**config.mk**
```make
export PLATFORM = ihp-sg13g2
export DESIGN_NAME = mostra_sequencia_flat
export DESIGN_NICKNAME = d
export VERILOG_FILES = /design/src/rtl/mostra_pkg.sv /design/src/rtl/mostra_sequencia_if.sv /design/src/rtl/contador_tempo.sv /design/src/rtl/mostra_sequencia.sv /design/src/flat_wrapper.sv
export SDC_FILE = /design/constraint.sdc
export NUM_CORES = 1
export LEC_CHECK = 0
export ABC_AREA = 0
export BUFFER_PORTS_ARGS = -buffer_cell sg13g2_buf_2
export CORE_MARGIN = 25
export CORE_UTILIZATION = 56
export CTS_CLUSTER_SIZE = 4
export DETAILED_ROUTE_END_ITERATION = 8
export PLACE_DENSITY = 0.82
export SYNTH_ARGS = -nofsm -noshare
export SYNTH_HDL_FRONTEND = slang
export SYNTH_SLANG_ARGS = --single-unit
```
**constraint.sdc**
```tcl
create_clock -name clock -period 1.4 [get_ports clock]
set_input_delay 0.07 -clock clock [delete_from_list [all_inputs] [get_ports clock]]
set_output_delay 0.07 -clock clock [all_outputs]
set_load 0.02 [all_outputs]
```
**src/rtl/mostra_pkg.sv**
```systemverilog
// Shared definitions for the sequence display block: state codes and default timings.
package mostra_pkg;

  typedef enum logic [3:0] {
    INICIAL = 4'd0,
    PREPARA = 4'd1,
    ACENDE  = 4'd2,
    APAGA   = 4'd3,
    PROXIMO = 4'd4,
    CARREGA = 4'd5,
    FIM     = 4'd6
  } estado_t;

  localparam int unsigned TEMPO_ACESO_DEF   = 1000;
  localparam int unsigned TEMPO_APAGADO_DEF = 500;
  localparam int unsigned DADO_W            = 4;

  function automatic int unsigned max_u(input int unsigned a, input int unsigned b);
    return (a > b) ? a : b;
  endfunction

endpackage

```
**src/rtl/mostra_sequencia_if.sv**
```systemverilog
// Control/ROM/LED bundle of mostra_sequencia. MOSTRA_PAUSA_EN adds the pausa input.
interface mostra_sequencia_if #(
  parameter int unsigned ADDR_W = 4
);
  logic              iniciar;
  logic [ADDR_W-1:0] limite;
  logic [3:0]        mem_dado;
  logic [ADDR_W-1:0] mem_endereco;
  logic [3:0]        leds;
  logic              mostrando;
  logic              pronto;
  logic [3:0]        db_estado;
`ifdef MOSTRA_PAUSA_EN
  logic              pausa;

  modport master (output iniciar, limite, mem_dado, pausa,
                  input  mem_endereco, leds, mostrando, pronto, db_estado);
  modport slave  (input  iniciar, limite, mem_dado, pausa,
                  output mem_endereco, leds, mostrando, pronto, db_estado);
`else
  modport master (output iniciar, limite, mem_dado,
                  input  mem_endereco, leds, mostrando, pronto, db_estado);
  modport slave  (input  iniciar, limite, mem_dado,
                  output mem_endereco, leds, mostrando, pronto, db_estado);
`endif
endinterface

```
**src/rtl/contador_tempo.sv**
```systemverilog
// Cycle counter shared by the lit and dark phases; synchronous clear wins over enable.
module contador_tempo #(
  parameter int unsigned M = 2
) (
  input  logic                     clock,
  input  logic                     reset,
  input  logic                     i_clear,
  input  logic                     i_enable,
  output logic [$clog2(M+1)-1:0]   o_count,
  output logic                     o_fim_c
);
  localparam int unsigned W = $clog2(M + 1);

  logic [W-1:0] r_count;

  assign o_fim_c = i_enable && (r_count == W'(M - 1));
  assign o_count = r_count;

  always_ff @(posedge clock or negedge reset) begin
    if (!reset) begin
      r_count <= '0;
    end else if (i_clear) begin
      r_count <= '0;
    end else if (i_enable) begin
      r_count <= o_fim_c ? '0 : r_count + W'(1);
    end
  end
endmodule

```
**src/rtl/mostra_sequencia.sv**
```systemverilog
// Shows ROM entries 0..limite on the LEDs, lit then dark, then pulses pronto.
// Optional MOSTRA_PAUSA_EN: pausa freezes the lit/dark timing.
module mostra_sequencia
  import mostra_pkg::*;
#(
  parameter int unsigned TEMPO_ACESO   = TEMPO_ACESO_DEF,
  parameter int unsigned TEMPO_APAGADO = TEMPO_APAGADO_DEF,
  parameter int unsigned ADDR_W        = 4
) (
  input logic               clock,
  input logic               reset,
  mostra_sequencia_if.slave bus
);
  localparam int unsigned T_MAX = max_u(TEMPO_ACESO, TEMPO_APAGADO);
  localparam int unsigned T_W   = $clog2(T_MAX + 1);

  estado_t            r_estado, w_prox;
  logic [ADDR_W-1:0]  r_endereco, w_endereco_prox;
  logic [ADDR_W-1:0]  r_limite, w_limite_prox;
  logic [DADO_W-1:0]  r_leds, w_leds_prox;
  logic               r_pronto, r_mostrando;
  logic               w_clear, w_enable, w_pausa;
  logic               w_fim_timer, w_fim_aceso, w_fim_apagado;
  logic [T_W-1:0]     w_count;

`ifdef MOSTRA_PAUSA_EN
  assign w_pausa = bus.pausa;
`else
  assign w_pausa = 1'b0;
`endif

  assign w_enable = ((r_estado == ACENDE) || (r_estado == APAGA)) && !w_pausa;

  contador_tempo #(.M(T_MAX)) u_timer (
    .clock    (clock),
    .reset    (reset),
    .i_clear  (w_clear),
    .i_enable (w_enable),
    .o_count  (w_count),
    .o_fim_c  (w_fim_timer)
  );

  // The longer phase uses the counter's own terminal flag; the shorter one compares early.
  assign w_fim_aceso   = w_enable && ((TEMPO_ACESO == T_MAX) ? w_fim_timer
                                       : (w_count == T_W'(TEMPO_ACESO - 1)));
  assign w_fim_apagado = w_enable && ((TEMPO_APAGADO == T_MAX) ? w_fim_timer
                                       : (w_count == T_W'(TEMPO_APAGADO - 1)));

  always_ff @(posedge clock or negedge reset) begin
    if (!reset) r_estado <= INICIAL;
    else        r_estado <= w_prox;
  end

  always_comb begin
    w_prox          = r_estado;
    w_endereco_prox = r_endereco;
    w_limite_prox   = r_limite;
    w_leds_prox     = r_leds;
    w_clear         = 1'b0;
    case (r_estado)
      INICIAL: begin
        w_leds_prox = '0;
        // Address returns to 0 early so mem_dado is valid for entry 0 during PREPARA.
        if (bus.iniciar) begin
          w_endereco_prox = '0;
          w_prox          = PREPARA;
        end
      end
      PREPARA: begin
        w_endereco_prox = '0;
        w_limite_prox   = bus.limite;
        w_clear         = 1'b1;
        w_leds_prox     = bus.mem_dado;
        w_prox          = ACENDE;
      end
      ACENDE: begin
        if (w_fim_aceso) begin
          w_leds_prox = '0;
          w_clear     = 1'b1;
          w_prox      = APAGA;
        end
      end
      APAGA: begin
        if (w_fim_apagado) begin
          w_clear = 1'b1;
          w_prox  = (r_endereco == r_limite) ? FIM : PROXIMO;
        end
      end
      PROXIMO: begin
        w_endereco_prox = r_endereco + ADDR_W'(1);
        w_prox          = CARREGA;
      end
      CARREGA: begin
        w_leds_prox = bus.mem_dado;
        w_clear     = 1'b1;
        w_prox      = ACENDE;
      end
      FIM: begin
        w_leds_prox = '0;
        w_prox      = INICIAL;
      end
      default: begin
        w_leds_prox = '0;
        w_prox      = INICIAL;
      end
    endcase
  end

  always_ff @(posedge clock or negedge reset) begin
    if (!reset) begin
      r_endereco  <= '0;
      r_limite    <= '0;
      r_leds      <= '0;
      r_pronto    <= 1'b0;
      r_mostrando <= 1'b0;
    end else begin
      r_endereco  <= w_endereco_prox;
      r_limite    <= w_limite_prox;
      r_leds      <= w_leds_prox;
      r_pronto    <= (w_prox == FIM);
      r_mostrando <= (w_prox != INICIAL) && (w_prox != FIM);
    end
  end

  assign bus.mem_endereco = r_endereco;
  assign bus.leds         = r_leds;
  assign bus.pronto       = r_pronto;
  assign bus.mostrando    = r_mostrando;
  assign bus.db_estado    = r_estado;
endmodule

```
**src/flat_wrapper.sv**
```systemverilog
// flat-port wrapper written by rule: the top's interface ports become plain ports
module mostra_sequencia_flat import mostra_pkg::*;
#(
  parameter int unsigned TEMPO_ACESO   = TEMPO_ACESO_DEF,
  parameter int unsigned TEMPO_APAGADO = TEMPO_APAGADO_DEF,
  parameter int unsigned ADDR_W        = 4
)
  (clock, reset, bus_iniciar, bus_limite, bus_mem_dado, bus_mem_endereco, bus_leds, bus_mostrando, bus_pronto, bus_db_estado);
  mostra_sequencia_if #(.ADDR_W(ADDR_W)) bus_i ();
  input logic clock;
  input logic reset;
  input wire logic [$bits(bus_i.iniciar)-1:0] bus_iniciar;
  input wire logic [$bits(bus_i.limite)-1:0] bus_limite;
  input wire logic [$bits(bus_i.mem_dado)-1:0] bus_mem_dado;
  output wire logic [$bits(bus_i.mem_endereco)-1:0] bus_mem_endereco;
  output wire logic [$bits(bus_i.leds)-1:0] bus_leds;
  output wire logic [$bits(bus_i.mostrando)-1:0] bus_mostrando;
  output wire logic [$bits(bus_i.pronto)-1:0] bus_pronto;
  output wire logic [$bits(bus_i.db_estado)-1:0] bus_db_estado;
  assign bus_i.iniciar = bus_iniciar;
  assign bus_i.limite = bus_limite;
  assign bus_i.mem_dado = bus_mem_dado;
  assign bus_mem_endereco = bus_i.mem_endereco;
  assign bus_leds = bus_i.leds;
  assign bus_mostrando = bus_i.mostrando;
  assign bus_pronto = bus_i.pronto;
  assign bus_db_estado = bus_i.db_estado;
  mostra_sequencia #(.TEMPO_ACESO(TEMPO_ACESO), .TEMPO_APAGADO(TEMPO_APAGADO), .ADDR_W(ADDR_W)) u_core (.clock(clock), .reset(reset), .bus(bus_i));
endmodule
```
Yosys cells after proc, flatten, opt, wreduce, memory -nomap -nowiden
Index checks and enable logic that the tools add are counted.
Operators by class
  equality and inequality tests: 12
  mux-type cells: 15
  reductions and logical operators: 13
  add/sub/neg operators: 2
  bitwise operators: 1
Operators with widths (count)
  2-to-1 mux 10 bit: 3
  case mux 4 bit (3 select lines): 2
  2-to-1 mux 4 bit: 5
  case mux 4 bit (5 select lines): 1
  equality test 4 x 3 -> 1 bit (second input constant): 3
  adder 10 x 1 -> 10 bit (second input constant): 1
  equality test 10 bit (second input constant): 1
  equality test 10 x 9 -> 1 bit (second input constant): 1
  equality test 4 x 2 -> 1 bit (second input constant): 2
  adder 4 x 1 -> 4 bit (second input constant): 1
  equality test 4 x 1 -> 1 bit (second input constant): 1
  equality test 4 bit: 1
  logical AND 1 bit: 4
  zero test 4 bit: 1
  != test 4 x 3 -> 1 bit (second input constant): 1
  AND reduction 2 bit: 2
  nonzero test 4 bit: 1
  OR reduction 2 bit: 2
  case mux 1 bit (3 select lines): 1
  nonzero test 3 bit: 1
  2-to-1 mux 1 bit: 2
  2-to-1 mux 2 bit: 1
  != test 2 x 1 -> 1 bit (second input constant): 1
  != test 2 bit (second input constant): 1
  other kinds (3): 3
Word-level totals
  output and inout bits: 14
  input bits: 11
  bits in registers: 28
  logic and storage cells: 50

Logic depth before layout (Yosys ltp)
  depth in word-level cells: 8
  mapped depth: 6
  gate-level depth less buffers: 4

Modules after synthesis
A second synthesis with hierarchy kept.
Second synthesis, totals
  cells, all modules: 153
  area total of the unflattened synthesis: 2712.3 um^2
Modules (own cells, without submodules)
  mostra_sequencia: seq. area each 832.8 um^2, area an instance 1805.1 um^2, cells an instance 103, times used 1
  contador_tempo: seq. area each 489.9 um^2, area an instance 907.2 um^2, cells an instance 50, times used 1

Worst setup path after synthesis
Ideal clock, no wire load.
  path kind: flip-flop to flip-flop
  start point: register u_core.u_timer.r_count[0], in the netlist u_core.u_timer.o_count[0]
  end point: register u_core.u_timer.r_count[9], in the netlist u_core.u_timer.o_count[9]
  arrival time: 933 ps
  required time: 1262 ps
  buffers on the path: 0
  library setup time: 138 ps
  path slack: 329 ps
  cell stages (with the launch flop): 5
  period minus slack after synthesis: 1071 ps
  path through: dfrbpq_1 nand4_1 or4_1 or3_2 a221oi_1
On the way
  word-level cells in the longest chain between the ends: 6
  elaborated cells between the ends (all ways): 13
  classes of those cells: 1 x add/sub; 2 x eq/ne; 6 x mux; 4 x reduce/logical
Ends and longest elaborated chain
  start: declaration: RTL line contador_tempo.sv:14  | logic [W-1:0] r_count;
  start signal: assignment: RTL line contador_tempo.sv:25  | r_count <= o_fim_c ? '0 : r_count + W'(1);
  branches (longest 6 deep; another with adder 10 x 1 -> 10 bit)
Parallel ways; which one is timed is not known. The select of a mux whose other input is x is not followed.
A chain may end at the register's enable or synchronous reset.

Worst setup path after layout
  start point: register u_core.u_timer.r_count[6], in the netlist u_core.u_timer.o_count[6]
  end point: register u_core.r_leds[1], in the netlist u_core.bus.leds[1]
On the way
  word-level cells in the longest chain between the ends: 5
Ends and longest elaborated chain
  equality test 10 bit: RTL line contador_tempo.sv:16  | assign o_fim_c = i_enable && (r_count == W'(M - 1));
  logical AND 1 bit: RTL line contador_tempo.sv:16
  logical AND 1 bit: RTL line mostra_sequencia.sv:44  | assign w_fim_aceso = w_enable && ((TEMPO_ACESO == T_MAX) ? w_fim_timer
  != test 2 x 1 -> 1 bit (no source line)
  AND reduction 2 bit (no source line)
  end signal: assignment: RTL line mostra_sequencia.sv:119  | r_leds <= w_leds_prox;
  end: declaration: RTL line mostra_sequencia.sv:20  | logic [DADO_W-1:0] r_leds, w_leds_prox;
Every way passes these cells.

==> flow_metrics.py <==
metrics = {
    "yosys": {
        "ys_top_cells_by_area": "dfrbpq_1 (51%), xor2_1 (4.5%), nor2_1 (3.9%)",
        "synthDistinctLibCells": 28,
        "yosys_warnings": 1,
        "ys_seq_area_frac": 0.5113,
        "synth_top_cell_by_area": "dfrbpq_1",
        "syn-num-nets": 163,
        "avgSynthCellArea_sq_um": 17.02,
        "yosysTopAreaCellShare": 0.5113,
        "synth-seq-cells": 27,
        "syn-cell-area_sq_mm": 0.002587,
        "synth_cells": 152,
    },
    "clock_tree": {
        "clock_latency_ns": 0.21,
        "cts_max_level": 2,
        "cts_buffer_depth": 2,
        "cts_made_buffers": 5,
        "cts_tree": "built",
        "cts-root-buf": "buf_2",
        "postCtsSetupBuffers": 0,
        "clkTransAtPathRegs_ns": 0.07,
        "clock_sinks": 27,
        "postCtsHoldBufs": 0,
        "ctsResizeCount": 0,
    },
    "place": {
        "portBuffers": 23,
        "place_congestion": 0.5035,
        "post-dp-hpwl_mm": 3.829,
    },
    "floorplan": {
        "io_pins": 25,
        "core_sq_mm": 0.004318,
        "start_util": 0.5992,
        "die_x_um": 118.0,
        "rows": 17,
        "die_height_um": 118.0,
        "die_area_sq_mm": 0.01392,
        "taps": 0,
    },
    "global_routing": {
        "gr-max-usage-layer": "Metal2",
        "grt.total_usage": 0.05021,
        "grt_max_degree": 9,
        "antenna_found_initial": 0,
        "grtUsagemetal4": 0,
        "first_global_vias": 1237,
        "grt_overflow": 0,
        "use_metal2": 0.1272,
        "grt_first_pass_wirelength_mm": 7.869,
        "metal3_usage": 0.07916,
    },
    "critical_path": {
        "slowest_stage": "nand4_1",
        "endpoint_kind": "flop",
        "cp.arrival_ns": 1.40,
        "crit_buf_inv": 0,
        "cp_max_fo": 5,
        "start_kind": "flop",
        "worst_path_largest_cell_delay_ns": 0.30,
        "cp.required_ns": 1.50,
        "r2r_slack_ns": 0.1,
        "crit_family": "simple AND/OR/NAND/NOR gates",
        "path_class": "flop to flop",
        "cp_cell_sequence": "nand4_1 > nor4_2 > o21ai_1 > a21o_1",
    },
    "power": {
        "power_switching_share": 0.1374,
        "p_seq_frac": 0.793,
        "comb_power_share": 0.034,
        "leakage_nw": 103.5,
        "ir_worst_vdd_mv": 4.199,
        "cellPowerDensity_mw_per_mm2": 445.5,
        "clock_power_share": 0.173,
        "p_switching_uw": 177.4,
        "p_int_mw": 1.113,
        "power.total_mw": 1.291,
    },
    "routing": {
        "viasPerCell": 6.516,
        "drtAntennaViolNets": 0,
        "num_vias": 1225,
        "drc": 0,
        "wl_mm": 4.819,
        "wl_per_cell_um": 25.63,
        "dr.pass1.iters": 4,
        "drtIter0Drc": 75,
    },
    "cells_and_area": {
        "final.fill_count": 218,
        "final_common_cell": "buf_2",
        "areaGrowthSynthToFinish_pct": 11.99,
        "seq_area_sq_mm": 0.001323,
        "multiInputGateArea_sq_mm": 0.001176,
        "final_layout_size_suffix_gt1_frac": 0.1755,
        "mostFrequentLayoutCells": "buf_2 (29), dfrbpq_1 (27), nor2_1 (14)",
        "insertedDiodeCount": 0,
        "nets": 200,
    },
    "timing": {
        "skew_ns": 0.01059,
        "slew_violations": 0,
        "worst_pin_slew_ns": 0.2992,
        "period_minus_slack_ns": 1.300,
        "finalHoldViolCount": 0,
        "setup_tns_ns": 0,
        "relSlewSlack": 0.8807,
        "fmax_mhz": 769.2,
        "setup_viol": 0,
        "grt_setup_unrepaired": "no",
        "fin_crit_sh": 0.9287,
        "drv_fanout": 0,
    },
    "hold_path": {
        "hold_class": "primary input to flop",
    },
    "outcome": {
        "status": "completed",
    },
    "flow_run": {
        "timing.max_cap.violations": 0,
    },
}
==> power groups by stage <==
| stage | Clock, mW | Combinational (mW) | Sequential (mW) |
|---|---|---|---|
| after global placement | 0 | 0.0418 | 1.04 |
| after global routing | 0.262 | 0.0479 | 1.02 |
| after floorplan | 0 | 0.0129 | 1.05 |
| after CTS | 0.231 | 0.0441 | 1.02 |
| after detailed placement | 0 | 0.0439 | 1.04 |
| final | 0.223 | 0.0438 | 1.02 |
==> logic make-up after synthesis <==
group,count (synthesis),share of synthesized area
compound gates,34,0.1395
xor+xnor,12,0.06733
buf+inv,13,0.03156
flops,27,0.5113
mux,4,0.02805
other cells,1,0.002805
simple gates,61,0.2195
==> Yosys cell counts <==
cell,instances
a21o_1,7
or3_2,2
mux2_1,4
inv_1,8
dfrbpq_1,27
o21ai_1,11
nor4_2,1
or4_1,1
or4_2,1
buf_1,4
tielo,1
nand4_1,4
a22oi_1,6
a21oi_1,7
and2_1,6
a221oi_1,3
nand2b_1,6
buf_2,1
nand3_1,1
nor3_1,2
nor4_1,5
nor2b_1,4
xor2_1,8
nand2_1,11
nand3b_1,2
xnor2_1,4
or2_1,1
nor2_1,14
==> layer usage <==
metal	vias up	part of all wire	wire length, um
Metal1	625	-	-
Metal2	550	0.49	2357
Metal3	50	0.47	2251
Metal4	0	0.043	209
Metal5	-	0	0
==> registers in the layout, summed over array words and instances (netlist names) <==
signal,cells
u_core.bus.mostrando,1
u_core.bus.mem_endereco,4
u_core.bus.pronto,1
u_core.u_timer.o_count,10
u_core.bus.db_estado,3
u_core.r_limite,4
u_core.bus.leds,4
==> area by class of cell <==
cell class / count / share of cell area
clock buffers: 5 / 0.01565
clock inverters: 1 / 0.001879
inverters: 8 / 0.01503
multi-input cells: 111 / 0.4058
flip-flops and latches: 27 / 0.4565
tie cells: 1 / 0.002505
repair buffers: 35 / 0.1027
==> worst register-to-register path: stages, from the launching register on <==
cell,delay [ns]
dfrbpq_1,0.24
nand4_1,0.30
nor4_2,0.30
o21ai_1,0.20
a21o_1,0.15
==> stage by stage <==
step	hold WS, ns	setup WS (ns)	cells	utilization	cell area [sq um]
floorplan	0.1670	0.3291	152	-	2587
global placement	0.2586	0.2400	182	0.6592	2847
detailed placement	0.2622	0.1296	182	0.6592	2847
CTS	0.04453	0.1112	188	0.6710	2898
global route	0.02910	0.01270	188	0.6710	2898
finish	0.05296	0.09986	188	0.6710	2898
==> final timing paths <==
| path | cells after the start | to | from |
|---|---|---|---|
| max in group asynchronous | 3 | u_core.bus.db_estado[2]$_DFF_PN0_ | reset |
| setup reg to reg | 4 | u_core.bus.leds[1]$_DFFE_PN0P_ | u_core.u_timer.o_count[6]$_DFFE_PN0P_ |
| hold / removal | 2 | u_core.r_limite[3]$_DFFE_PN0P_ | bus_limite[3] |
| min in group asynchronous | 1 | u_core.u_timer.o_count[7]$_DFFE_PN0P_ | reset |
| setup / recovery | 4 | u_core.bus.leds[1]$_DFFE_PN0P_ | u_core.u_timer.o_count[6]$_DFFE_PN0P_ |
| hold reg to reg | 1 | u_core.bus.leds[1]$_DFFE_PN0P_ | u_core.bus.leds[1]$_DFFE_PN0P_ |
Note: power is estimated with default switching activity, not from simulation.
